File: config.mk
export PLATFORM = ihp-sg13g2
export DESIGN_NAME = tlb_ctrl
export DESIGN_NICKNAME = d
export VERILOG_FILES = /design/src/rtl/tlb_ctrl.sv
export SDC_FILE = /design/constraint.sdc
export NUM_CORES = 1
export LEC_CHECK = 0
export ABC_CLOCK_PERIOD_IN_PS = 1630
export CORE_MARGIN = 35
export CORE_UTILIZATION = 50
export DETAILED_ROUTE_END_ITERATION = 7
export DONT_BUFFER_PORTS = 1
export PLACE_DENSITY = 0.71
export SKIP_CTS_REPAIR_TIMING = 1
export SYNTH_ARGS = -nofsm -noshare
export SYNTH_HDL_FRONTEND = slang
export SYNTH_SLANG_ARGS = --single-unit
File: constraint.sdc
create_clock -name clk -period 1.63 [get_ports clk]
set_input_delay 0.0815 -clock clk [delete_from_list [all_inputs] [get_ports clk]]
set_output_delay 0.0815 -clock clk [all_outputs]
set_load 0.03 [all_outputs]
File: src/rtl/tlb_ctrl.sv
// Translation sequencer in front of the TLB array: round-robin port arbitration,
// lookup, page-walk refill on miss, serialized full invalidation and saturating stats.
module tlb_ctrl #(
    parameter int ADDR = 64,
    parameter int PAGE = 12,
    parameter int PCID = 12,
    parameter int CNT  = 16
) (
    input  logic                 clk,
    input  logic                 rst_n,
    input  logic                 i_valid,
    output logic                 i_ready,
    input  logic [ADDR-1:0]      i_vaddr,
    input  logic [PCID-1:0]      i_pcid,
    input  logic                 d_valid,
    output logic                 d_ready,
    input  logic [ADDR-1:0]      d_vaddr,
    input  logic [PCID-1:0]      d_pcid,
    output logic                 rsp_valid,
    output logic                 rsp_id,
    output logic [ADDR-1:0]      rsp_paddr,
    output logic                 rsp_fault,
    output logic                 lk_valid,
    output logic [ADDR-PAGE-1:0] lk_vpn,
    output logic [PCID-1:0]      lk_pcid,
    input  logic                 lk_done,
    input  logic                 lk_hit,
    input  logic [ADDR-PAGE-1:0] lk_ppn,
    output logic                 walk_valid,
    output logic [ADDR-PAGE-1:0] walk_vpn,
    output logic [PCID-1:0]      walk_pcid,
    input  logic                 walk_done,
    input  logic                 walk_fault,
    input  logic [ADDR-PAGE-1:0] walk_ppn,
    output logic                 fill_en,
    output logic [ADDR-PAGE-1:0] fill_vpn,
    output logic [PCID-1:0]      fill_pcid,
    output logic [ADDR-PAGE-1:0] fill_ppn,
    input  logic                 flush_req,
    output logic                 tlb_inv,
    output logic                 flush_ack,
    output logic [CNT-1:0]       hit_cnt,
    output logic [CNT-1:0]       miss_cnt
);

    localparam int VPN = ADDR - PAGE;

    typedef enum logic [2:0] {
        IDLE   = 3'd0,
        LOOKUP = 3'd1,
        WALK   = 3'd2,
        FILL   = 3'd3,
        RESP   = 3'd4,
        FLUSH  = 3'd5
    } state_t;

    state_t          state_r;
    state_t          state_nxt_s;
    logic [VPN-1:0]  vpn_r;
    logic [VPN-1:0]  ppn_r;
    logic [PAGE-1:0] off_r;
    logic [PCID-1:0] pcid_r;
    logic            id_r;
    logic            fault_r;
    logic            last_d_r;
    logic            gnt_i_s;
    logic            gnt_d_s;
    logic            accept_s;
    logic            hs_s;
    logic [CNT-1:0]  hit_cnt_r;
    logic [CNT-1:0]  miss_cnt_r;

    function automatic logic [CNT-1:0] sat_inc(input logic [CNT-1:0] v);
        return (&v) ? v : v + {{(CNT-1){1'b0}}, 1'b1};
    endfunction

    // Round-robin grant; last_d_r resets to data so fetch wins the first tie
    always_comb begin
        gnt_i_s = 1'b0;
        gnt_d_s = 1'b0;
        if (i_valid && d_valid) begin
            gnt_i_s = last_d_r;
            gnt_d_s = ~last_d_r;
        end else begin
            gnt_i_s = i_valid;
            gnt_d_s = d_valid;
        end
    end

    assign accept_s = (state_r == IDLE) && !flush_req;
    assign i_ready  = accept_s && gnt_i_s;
    assign d_ready  = accept_s && gnt_d_s;
    assign hs_s     = accept_s && (i_valid || d_valid);

    // State register
    always_ff @(posedge clk) begin
        if (!rst_n) begin
            state_r <= IDLE;
        end else begin
            state_r <= state_nxt_s;
        end
    end

    // Next-state decode; flush takes precedence over new requests in IDLE
    always_comb begin
        state_nxt_s = state_r;
        case (state_r)
            IDLE: begin
                if (flush_req) begin
                    state_nxt_s = FLUSH;
                end else if (hs_s) begin
                    state_nxt_s = LOOKUP;
                end else begin
                    state_nxt_s = IDLE;
                end
            end
            LOOKUP: begin
                if (lk_done) begin
                    state_nxt_s = lk_hit ? RESP : WALK;
                end else begin
                    state_nxt_s = LOOKUP;
                end
            end
            WALK: begin
                if (walk_done) begin
                    state_nxt_s = walk_fault ? RESP : FILL;
                end else begin
                    state_nxt_s = WALK;
                end
            end
            FILL:    state_nxt_s = RESP;
            RESP:    state_nxt_s = IDLE;
            FLUSH:   state_nxt_s = IDLE;
            default: state_nxt_s = IDLE;
        endcase
    end

    // Request key capture at handshake and translation result capture
    always_ff @(posedge clk) begin
        if (!rst_n) begin
            vpn_r    <= {VPN{1'b0}};
            ppn_r    <= {VPN{1'b0}};
            off_r    <= {PAGE{1'b0}};
            pcid_r   <= {PCID{1'b0}};
            id_r     <= 1'b0;
            fault_r  <= 1'b0;
            last_d_r <= 1'b1;
        end else begin
            if (hs_s) begin
                vpn_r    <= gnt_d_s ? d_vaddr[ADDR-1:PAGE] : i_vaddr[ADDR-1:PAGE];
                off_r    <= gnt_d_s ? d_vaddr[PAGE-1:0] : i_vaddr[PAGE-1:0];
                pcid_r   <= gnt_d_s ? d_pcid : i_pcid;
                id_r     <= gnt_d_s;
                last_d_r <= gnt_d_s;
                fault_r  <= 1'b0;
            end
            if ((state_r == LOOKUP) && lk_done && lk_hit) begin
                ppn_r <= lk_ppn;
            end
            if ((state_r == WALK) && walk_done) begin
                fault_r <= walk_fault;
                if (!walk_fault) begin
                    ppn_r <= walk_ppn;
                end
            end
        end
    end

    // Saturating hit/miss statistics, counted once per completed lookup
    always_ff @(posedge clk) begin
        if (!rst_n) begin
            hit_cnt_r  <= {CNT{1'b0}};
            miss_cnt_r <= {CNT{1'b0}};
        end else if ((state_r == LOOKUP) && lk_done) begin
            if (lk_hit) begin
                hit_cnt_r <= sat_inc(hit_cnt_r);
            end else begin
                miss_cnt_r <= sat_inc(miss_cnt_r);
            end
        end
    end

    assign lk_valid   = (state_r == LOOKUP);
    assign lk_vpn     = vpn_r;
    assign lk_pcid    = pcid_r;
    assign walk_valid = (state_r == WALK);
    assign walk_vpn   = vpn_r;
    assign walk_pcid  = pcid_r;
    assign fill_en    = (state_r == FILL);
    assign fill_vpn   = vpn_r;
    assign fill_pcid  = pcid_r;
    assign fill_ppn   = ppn_r;
    assign rsp_valid  = (state_r == RESP);
    assign rsp_id     = rsp_valid & id_r;
    assign rsp_fault  = rsp_valid & fault_r;
    assign rsp_paddr  = (rsp_valid && !fault_r) ? {ppn_r, off_r} : {ADDR{1'b0}};
    assign tlb_inv    = (state_r == FLUSH);
    assign flush_ack  = (state_r == FLUSH);
    assign hit_cnt    = hit_cnt_r;
    assign miss_cnt   = miss_cnt_r;

endmodule

# Word level (Yosys, flattened, before mapping)
# Index checks and enable logic that the tools add are counted.
# Widths: inputs -> output; s select.
# totals
reg_bits	166
in_bits	265
output_inout_bits	350
wordCells	59
# op_classes
n_addsub	2
eq_ne	5
mux	18
bitwise	6
n_reduce_logical	18
# ops
operator	n
$mux 52	4
$mux 64	1
$add 16x1->16 const B	2
$reduce_and 16->1	2
$mux 12	2
$mux 3	5
$pmux 3 s4	1
$logic_and 1x1->1	9
$eq 3x2->1 const B	2
$eq 3x3->1 const B	2
$reduce_and 3->1	2
$mux 1	5
$not 1->1	4
$eq 3x1->1 const B	1
$logic_not 3->1	1
$and 1x1->1	2
$logic_not 1->1	2
$reduce_bool 2->1	1
$logic_or 1x1->1	1

# Longest topological paths before layout
# Gate-level depths: netlist of the first run.
# logic_depth
depth_word	6
mapped_depth	9
depth_no_buf	5

# Worst setup path after synthesis of the first run
# OpenSTA, ideal clock, no wires.
# synth_timing
kind	register -> register
start	register miss_cnt_r[8], in the netlist miss_cnt[8]
end	register miss_cnt_r[3], in the netlist miss_cnt[3]
setup_ns	0.118
arrival_ns	1.100
required_time_ns	1.512
slack_ns	0.412
path_stages_with_launch	9
n_path_buf	3
period_less_slack_ns	1.218
path_cell_list	dfrbpq_1 -> buf_8 -> and4_1 -> buf_1 -> and4_1 -> buf_2 -> nand2_1 -> and2_1 -> mux2_1
# synth_via
elab_chain_cells	3
# synth_rtl
item	line	text
from (decl)	71	logic [CNT-1:0] miss_cnt_r;
from (signal assigned)	173	miss_cnt_r <= {CNT{1'b0}};
from (signal assigned)	178	miss_cnt_r <= sat_inc(miss_cnt_r);
$reduce_and 16->1	74	return (&v) ? v : v + {{(CNT-1){1'b0}}, 1'b1};
$not 1->1 (no line)	n/a	
$reduce_and 3->1 (no line)	n/a	
# No other way between the ends.
# A chain may end at the register's enable or synchronous reset.

# Worst setup path after layout of the first run
# layout_timing
start	register last_d_r
end	register vpn_r[7], in the netlist fill_vpn[7]
# layout_via
elab_chain_cells	3
# layout_rtl
item	line	text
from (decl)	65	logic last_d_r;
from (signal assigned)	154	last_d_r <= gnt_d_s;
$not 1->1	83	gnt_d_s = ~last_d_r;
$mux 1	81	if (i_valid && d_valid) begin
$mux 52	150	vpn_r <= gnt_d_s ? d_vaddr[ADDR-1:PAGE] : i_vaddr[ADDR-1:PAGE];
to (signal assigned)	141	vpn_r <= {VPN{1'b0}};
to (signal assigned)	150	
to (decl)	59	logic [VPN-1:0] vpn_r;
# No other way between the ends.

==> results.py, run 1 <==
metrics = {
    "status": {
        "status": "finished, violations left",
        "failed_checks": "hold timing, fanout limit",
    },
    "floorplan": {
        "pin_count": 615,
        "rows": 49,
        "chipHeight_um": 260,
        "initial_core_util": 0.512,
        "core-area_um2": 35100,
        "die-width_um": 260,
        "taps": 0,
        "die_area_um2": 67400,
    },
    "synth": {
        "synth_seq_cells": 166,
        "yosysTopAreaCell": "dfrbpq_1",
        "synth-seq-area-share": 0.452,
        "synthFlopType": "dfrbpq_1",
        "syn_inst": 1153,
        "synthDominantCellAreaShare": 0.452,
        "ys_warn_count": 1,
        "synth_comb_area_leader": "simple AND/OR/NAND/NOR gates",
        "synth.avg_cell_area_um2": 15.6,
        "synth_compound_area_frac": 0.0206,
        "synth.mux.area_fraction": 0.131,
        "ys_types": 34,
        "synth_area_leaders": "dfrbpq_1 (45%), mux2_1 (13%), nor3_1 (9.5%)",
        "synth-simple-area-share": 0.276,
        "synth_xor_area_frac": 0.00726,
        "synth.cell_area_um2": 18000,
    },
    "worst_setup_path": {
        "cp.arrival_ns": 1.87,
        "end_kind": "flop",
        "cp_cell_sequence": "a21oi_1 -> buf_8 -> buf_8 -> buf_8 -> buf_8 -> buf_8 -> mux2_1 -> dlygate4sd3_1 -> nor2_1 -> nor3_1",
        "cpMostUsedCell": "buf_8",
        "slowest_stage": "dlygate4sd3_1",
        "start_kind": "flop",
        "crit_fanout": 8,
        "cp.required_ns": 1.88,
        "critPathMaxStageDelay_ns": 0.41,
        "path_class": "flop to flop",
    },
    "finish": {
        "finish.net_count": 1842,
        "diodes": 0,
        "multi_input_area_um2": 7890,
        "drive_gt1_frac": 0.0898,
        "fillCellCount": 1377,
        "seq_area_um2": 8140,
        "syn2layout_area_growth_pct": 37.7,
    },
    "clock_tree": {
        "htreeDepth": 5,
        "cts.sinks": 166,
        "cts_tree": "built",
        "insertion_delay_ns": 0.37,
        "cts_made_buffers": 49,
        "clk_pin_slew_ns": 0.03,
        "cts-root-buf": "buf_8",
        "clock_path_buffers": 3,
    },
    "placed_design": {
        "pre_cts_ws_ns": 0.156,
        "dpl.hpwl_um": 46400,
        "port_buffers": 0,
        "gp_congestion": 0.658,
    },
    "global_route": {
        "grt_use_total": 0.101,
        "grt_overflow": 0,
        "antenna_found_initial": 1,
        "grt_pass1_vias": 8325,
        "grt_pass1_wl_um": 74600,
        "grt_max_degree": 57,
    },
    "routing": {
        "wl_metal3_um": 27900,
        "route.metal4.wl_um": 5070,
        "wl_um": 66400,
        "drc": 0,
        "vias": 10100,
        "via_per_inst": 6.40,
        "metal2_length_um": 33100,
        "avgRoutedWirePerCell_um": 42.0,
        "drt_first_iter_violations": 1115,
        "dr.pass1.iters": 5,
        "antenna_left": 0,
    },
    "timing": {
        "post-route-period-util": 0.994,
        "setup_slack_ns": 0.0103,
        "finalHoldViolCount": 3,
        "clock_skew_ns": 0.00888,
        "finalSetupViolations": 0,
        "fin_crit_ns": 1.62,
        "max_freq_mhz": 617,
        "drv_slew": 0,
        "relSlewSlack": 0.813,
        "worstMarginPinSlew_ns": 0.469,
        "drv_fanout": 3,
        "hold_slack_ns": -0.0212,
    },
    "power_and_ir_drop": {
        "power_leakage_nw": 900,
        "peakVddDrop_mv": 6.38,
        "p_per_area_nw_per_um2": 502,
    },
    "worst_hold_path": {
        "hold_path.class": "primary input to flop",
    },
    "job": {
        "cap_viol_max_count": 0,
    },
}
[power by group]
part           switching [mW]  total [mW]  internal (mW)
Combinational           0.976        1.82          0.847
Sequential              0.454        6.31           5.85
Clock                    1.38        4.30           2.92
[synthesized netlist by cell type (11+ instances only)]
cell type and count:
buf_1 175, buf_2 25, buf_8 13, nor2_1 227, nand2_1 11, mux2_1 130, nand3_1 15, dfrbpq_1 166
a21oi_1 27, inv_1 14, nor3_1 189, and2_1 79
[sequential cells by signal (all words and copies together), names as in the netlist, 3 cells and up]
name and count:
fill_ppn 52, state_r 3, hit_cnt 16, off_r 12
fill_pcid 12, miss_cnt 16, fill_vpn 52
[cells by family (layout without fill, tap and decap cells)]
family	Yosys count	count (layout)
xor+xnor	9	9
compound gates	39	39
flops	166	166
other cells	1	166
buf+inv	235	498
simple gates	573	573
mux	130	130
[critical path: cells and delay by family, from the launching register on]
kind	cells	cell delay, ns
and+or+nand+nor	2	0.14
muxes	1	0.18
DFF	1	0.18
buffers and inverters	6	0.89
AOI/OAI and AO/OA	1	0.12
[area by class of cell]
| class | count | area share |
|---|---|---|
| Clock buffer | 49 | 0.0607 |
| Clock inverter | 6 | 0.00132 |
| Inverter | 14 | 0.00315 |
| Multi-Input combinational cell | 751 | 0.319 |
| Sequential cell | 166 | 0.328 |
| Tie cell | 166 | 0.0486 |
| Timing Repair Buffer | 429 | 0.239 |
[through the flow]
stage / total power, mW / cell area [um2] / cells / TNS (ns) / util
after global placement: 7.57 / 18700 / 1256 / 0 / 0.534
after global routing: 12.8 / 24800 / 1581 / -0.737 / 0.706
after CTS: 11.9 / 20300 / 1311 / -6.17 / 0.577
after floorplan: 7.38 / 19200 / 1318 / 0 / -
final: 12.4 / 24800 / 1581 / 0 / 0.706
after detailed placement: 7.59 / 18700 / 1256 / 0 / 0.534
[path summary, 6_finish.rpt]
kind           startpoint           end  slack, ns  cells after the start
max              last_d_r   fill_vpn[7]       0.01                     10
min             i_pcid[3]  fill_pcid[3]      -0.02                      3
max reg2reg      last_d_r   fill_vpn[7]       0.01                     10
min reg2reg  fill_vpn[26]  fill_vpn[26]       0.31                      2
[layout by cell type, fill, tap and decap left out, types with 2 or more instances in the layout]
master         instances
dlygate4sd3_1        263
nor2_1               227
nor3_1               189
tiehi                166
dfrbpq_1             164
mux2_1               130
buf_1                122
buf_8                 53
and2_1                46
and2_2                33
a21oi_1               27
inv_1                 19
buf_2                 19
buf_16                17
nand3_1               15
nand2_1               11
and3_1                 8
o21ai_1                8
xnor2_1                8
nor4_2                 6
nand4_1                6
nand3b_1               5
or3_1                  5
nor4_1                 5
buf_4                  4
nor2b_2                3
nor2b_1                3
a21o_1                 3
and4_1                 3
nand2b_1               2
or2_1                  2
nor3_2                 2
dfrbpq_2               2
[metal layers]
layer | GRT usage | vias up | share of wire
Metal3 | 0.167 | 609 | 0.42
Metal2 | 0.242 | 4947 | 0.50
Metal4 | 0.00243 | 23 | 0.076
Metal1 | - | 4546 | -
Metal5 | 0.00116 | - | 0.0041
No activity file was read; power rests on OpenSTA's default activity.
==> inputs of run 2 (changes only) <==
ABC_CLOCK_PERIOD_IN_PS = 1700   (was 1630)
clock period = 1.7 ns   (was 1.63 ns; I/O delays follow)
==> results.py, run 2 (synthesized netlist as in run 1, its figures left out) <==
metrics = {
    "routing": {
        "drt_first_iter_violations": 971,
        "wl_um": 66400,
        "avgRoutedWirePerCell_um": 42.9,
        "dr.pass1.iters": 5,
        "via_per_inst": 6.55,
        "drc": 0,
        "antenna_left": 0,
        "vias": 10100,
    },
    "status": {
        "failed_checks": "hold timing, fanout limit",
        "status": "finished, violations left",
    },
    "timing": {
        "post-route-period-util": 0.981,
        "worstMarginPinSlew_ns": 0.837,
        "drv_fanout": 3,
        "finalHoldViolCount": 15,
        "max_freq_mhz": 599,
        "relSlewSlack": 0.666,
        "drv_slew": 0,
        "fin_setup_tns_ns": 0,
        "clock_skew_ns": 0.00717,
        "finalSetupViolations": 0,
        "hold_slack_ns": -0.0528,
        "fin_crit_ns": 1.67,
    },
    "finish": {
        "drive_gt1_frac": 0.0679,
        "postLayoutCellArea_um2": 24300,
        "final_common_cell": "dlygate4sd3_1",
        "diodes": 0,
        "finish.net_count": 1807,
        "final_cell_mix": "dlygate4sd3_1 (258), nor2_1 (227), nor3_1 (189), tiehi (166), dfrbpq_1 (163)",
        "fillCellCount": 1421,
        "finalCoreUtilization": 0.692,
        "syn2layout_area_growth_pct": 35.1,
    },
    "global_route": {
        "grt_pass1_vias": 8171,
        "grt_use_total": 0.101,
        "grt_max_degree": 57,
        "grt_overflow": 0,
        "grt_pass1_wl_um": 74500,
        "antenna_found_initial": 0,
    },
    "floorplan": {
        "pin_count": 615,
        "die-width_um": 260,
        "initial_core_util": 0.512,
        "rows": 49,
        "chipHeight_um": 260,
        "taps": 0,
        "core-area_um2": 35100,
        "die_area_um2": 67400,
    },
    "worst_hold_path": {
        "hp-start": "lk_ppn[42]",
        "holdPathStages": 3,
        "hold_path.class": "primary input to flop",
    },
    "power_and_ir_drop": {
        "power_leakage_nw": 914,
        "clkPwrFrac": 0.348,
        "peakVddDrop_mv": 10.0,
        "p_switching_mw": 2.71,
        "intPower_mw": 9.18,
        "p_per_area_nw_per_um2": 489,
        "switching_share": 0.228,
        "comb_power_share": 0.127,
        "pwr-share-seq": 0.525,
    },
    "worst_setup_path": {
        "end_kind": "flop",
        "r2r-start": "last_d_r",
        "cp.required_ns": 1.95,
        "critPathLaunch": "last_d_r",
        "rr_worst_depth": 10,
        "path_class": "flop to flop",
        "crit_fanout": 8,
        "cp.arrival_ns": 1.92,
        "start_kind": "flop",
    },
    "clock_tree": {
        "htreeDepth": 5,
        "cts_tree": "built",
        "cts_made_buffers": 49,
        "cts-root-buf": "buf_8",
        "clock_path_buffers": 3,
        "insertion_delay_ns": 0.37,
        "clk_pin_slew_ns": 0.03,
        "cts.sinks": 166,
    },
    "job": {
        "cap_viol_max_count": 0,
    },
    "placed_design": {
        "gp_congestion": 0.650,
        "placed_cell_area_um2": 18500,
        "dpl.hpwl_um": 46100,
        "port_buffers": 0,
    },
}
-- run 2: cell types whose count changed in the layout (fill, tap and decap cells not counted), moves of 4 or more --
cell / previous run / this run
dlygate4sd3_1: 263 / 258
and2_1: 46 / 71
buf_8: 53 / 49
and2_2: 33 / 8
buf_1: 122 / 105
buf_2: 19 / 12
-- run 2: stage by stage --
step / power, mW / worst slack, ns / cells / hold WS, ns
3_5_place_dp: 7.25 / 0.157 / 1233 / 0.196
3_3_place_gp: 7.23 / 0.219 / 1233 / 0.196
6_report: 11.9 / 0.0315 / 1546 / -0.0528
5_1_grt: 12.2 / -0.0509 / 1546 / -0.0596
4_1_cts: 11.4 / -0.151 / 1288 / -0.194
2_1_floorplan: 7.08 / 0.482 / 1318 / 0.194
-- run 2: layer usage --
layer   track usage  wire length, um  up-vias
Metal1            -                -     4484
Metal2        0.241            34000     5011
Metal3        0.166            28000      611
Metal4      0.00249             4060       24
Metal5      0.00181              326        -
-- run 2: path summary, 6_finish.rpt --
kind         slack (ns)      endpoint
max                0.03  fill_vpn[13]
max reg2reg        0.03  fill_vpn[13]
min reg2reg        0.31   fill_vpn[4]
min               -0.05  fill_ppn[42]
-- run 2: critical path, cell delays in order, from the launching register on --
cell and delay, ns:
dfrbpq_1 0.17, a21oi_1 0.13, buf_8 0.12, buf_8 0.09, buf_8 0.09, buf_8 0.09
buf_4 0.13, mux2_1 0.18, dlygate4sd3_1 0.40, nor2_1 0.09, nor3_1 0.05
-- run 2: power groups by stage --
| stage | registers, mW | logic [mW] | clock network, mW |
|---|---|---|---|
| floorplan | 5.94 | 1.14 | 0 |
| global placement | 6.27 | 0.957 | 0 |
| detailed placement | 6.28 | 0.975 | 0 |
| CTS | 6.24 | 0.982 | 4.15 |
| global route | 6.27 | 1.60 | 4.33 |
| finish | 6.24 | 1.51 | 4.14 |
-- run 2: cell type report --
class / instances / area, um2 / area share
sequential: 166 / 8140 / 0.335
multi-input combinational: 751 / 7850 / 0.323
inverter: 14 / 78.0 / 0.00321
timing repair buffer: 394 / 5500 / 0.226
clock buffer: 49 / 1500 / 0.0619
tie: 166 / 1200 / 0.0496
clock inverter: 6 / 32.7 / 0.00134
==> inputs of run 3 (changes only) <==
SETUP_SLACK_MARGIN = 0.3   (was unset)
==> results.py, run 3 (synthesized netlist as in run 1, its figures left out) <==
metrics = {
    "status": {
        "status": "finished, violations left",
        "failed_checks": "fanout limit",
    },
    "routing": {
        "dr.pass1.iters": 5,
        "via_per_inst": 6.61,
        "avgRoutedWirePerCell_um": 43.9,
        "drt_first_iter_violations": 984,
        "vias": 10400,
        "drc": 0,
        "antenna_left": 0,
        "wl_um": 68800,
    },
    "finish": {
        "finalCoreUtilization": 0.708,
        "syn2layout_area_growth_pct": 38.1,
        "drive_gt1_frac": 0.119,
        "postLayoutCellArea_um2": 24800,
        "finish.net_count": 1828,
        "diodes": 0,
        "fillCellCount": 1364,
        "final_cell_mix": "dlygate4sd3_1 (261), nor2_1 (225), nor3_1 (189), tiehi (166), dfrbpq_1 (163)",
        "final_common_cell": "dlygate4sd3_1",
        "fin_cells": 1567,
    },
    "global_route": {
        "grt_max_degree": 57,
        "antenna_found_initial": 0,
        "grt_pass1_wl_um": 74500,
        "grt_pass1_vias": 8171,
        "grt_use_total": 0.101,
        "grt_overflow": 0,
    },
    "clock_tree": {
        "clk_pin_slew_ns": 0.03,
        "htreeDepth": 5,
        "cts_made_buffers": 49,
        "cts-root-buf": "buf_8",
        "cts.sinks": 166,
        "cts_tree": "built",
        "insertion_delay_ns": 0.38,
        "clock_path_buffers": 3,
    },
    "floorplan": {
        "rows": 49,
        "die_area_um2": 67400,
        "taps": 0,
        "chipHeight_um": 260,
        "initial_core_util": 0.512,
        "core-area_um2": 35100,
        "die-width_um": 260,
        "pin_count": 615,
    },
    "timing": {
        "clock_skew_ns": 0.00839,
        "post-route-period-util": 0.872,
        "drv_slew": 0,
        "relSlewSlack": 0.808,
        "worstMarginPinSlew_ns": 0.482,
        "hold_slack_ns": 0.00471,
        "finalHoldViolCount": 0,
        "setup_slack_ns": 0.217,
        "finalSetupViolations": 0,
        "fin_crit_ns": 1.48,
        "max_freq_mhz": 675,
        "rsz0062_at_grt": "yes",
        "fin_setup_tns_ns": 0,
        "drv_fanout": 3,
    },
    "worst_setup_path": {
        "crit_fanout": 8,
        "start_kind": "flop",
        "r2r_slack_ns": 0.25,
        "cp.arrival_ns": 1.40,
        "critPathMaxStageDelay_ns": 0.23,
        "cp_cell_sequence": "nor2b_2 -> and2_1 -> nor2b_2 -> buf_8 -> buf_16 -> buf_16 -> buf_16 -> and2_2",
        "r2r-end": "hit_cnt[8]",
        "end_kind": "primary output",
        "cp.required_ns": 1.62,
        "path_class": "flop to primary output",
        "rr_worst_depth": 4,
        "r2r-start": "hit_cnt[4]",
        "cpMostUsedCell": "buf_16",
        "slowest_stage": "dfrbpq_2",
    },
    "power_and_ir_drop": {
        "peakVddDrop_mv": 10.7,
        "p_per_area_nw_per_um2": 482,
        "power_leakage_nw": 900,
        "total_power_mw": 12.0,
    },
    "placed_design": {
        "dpl.hpwl_um": 46100,
        "placed_cell_area_um2": 18500,
        "port_buffers": 0,
        "pre_cts_ws_ns": 0.157,
        "gp_congestion": 0.650,
        "dp.cells": 1233,
    },
    "worst_hold_path": {
        "hp-start": "d_vaddr[7]",
        "holdPathEnd": "off_r[7]",
        "holdPathStages": 3,
        "hold_path.class": "primary input to flop",
    },
    "job": {
        "cap_viol_max_count": 0,
    },
}
==> run 3: power by group <==
part	internal (mW)	switching, mW	total (mW)
Sequential	5.61	0.633	6.25
Clock	2.80	1.35	4.15
Combinational	0.803	0.769	1.57
==> run 3: area by class of cell <==
type / count / area [um2] / share of cell area
Clock inverter: 6 / 32.7 / 0.00131
Tie cell: 166 / 1200 / 0.0485
Multi-Input combinational cell: 751 / 7970 / 0.321
Sequential cell: 166 / 8140 / 0.328
Clock buffer: 49 / 1500 / 0.0605
Timing Repair Buffer: 415 / 5920 / 0.238
Inverter: 14 / 78.0 / 0.00314
==> run 3: worst max path at each step <==
stage                     start  slack, ns            end  depth (start not counted)
finish               state_r[1]       0.22   rsp_paddr[4]                          8
global route         state_r[2]       0.11   rsp_paddr[4]                          8
CTS                  state_r[1]      -0.15  rsp_paddr[10]                          8
detailed placement   state_r[1]       0.16    fill_vpn[6]                          6
global placement     state_r[1]       0.22   fill_pcid[2]                          6
floorplan           miss_cnt[8]       0.48    miss_cnt[3]                          8
==> run 3: per-layer routing <==
| layer | routed length [um] | share of wire | GRT usage |
|---|---|---|---|
| Metal5 | 266 | 0.0039 | 0.00181 |
| Metal4 | 4770 | 0.069 | 0.00249 |
| Metal3 | 28900 | 0.42 | 0.166 |
| Metal2 | 34900 | 0.51 | 0.241 |
==> run 3: worst max-delay path: cells and delay by family (launching register included) <==
| family | cells | cell delay [ns] |
|---|---|---|
| DFF | 1 | 0.23 |
| and+or+nand+nor | 4 | 0.47 |
| buffers and inverters | 4 | 0.31 |
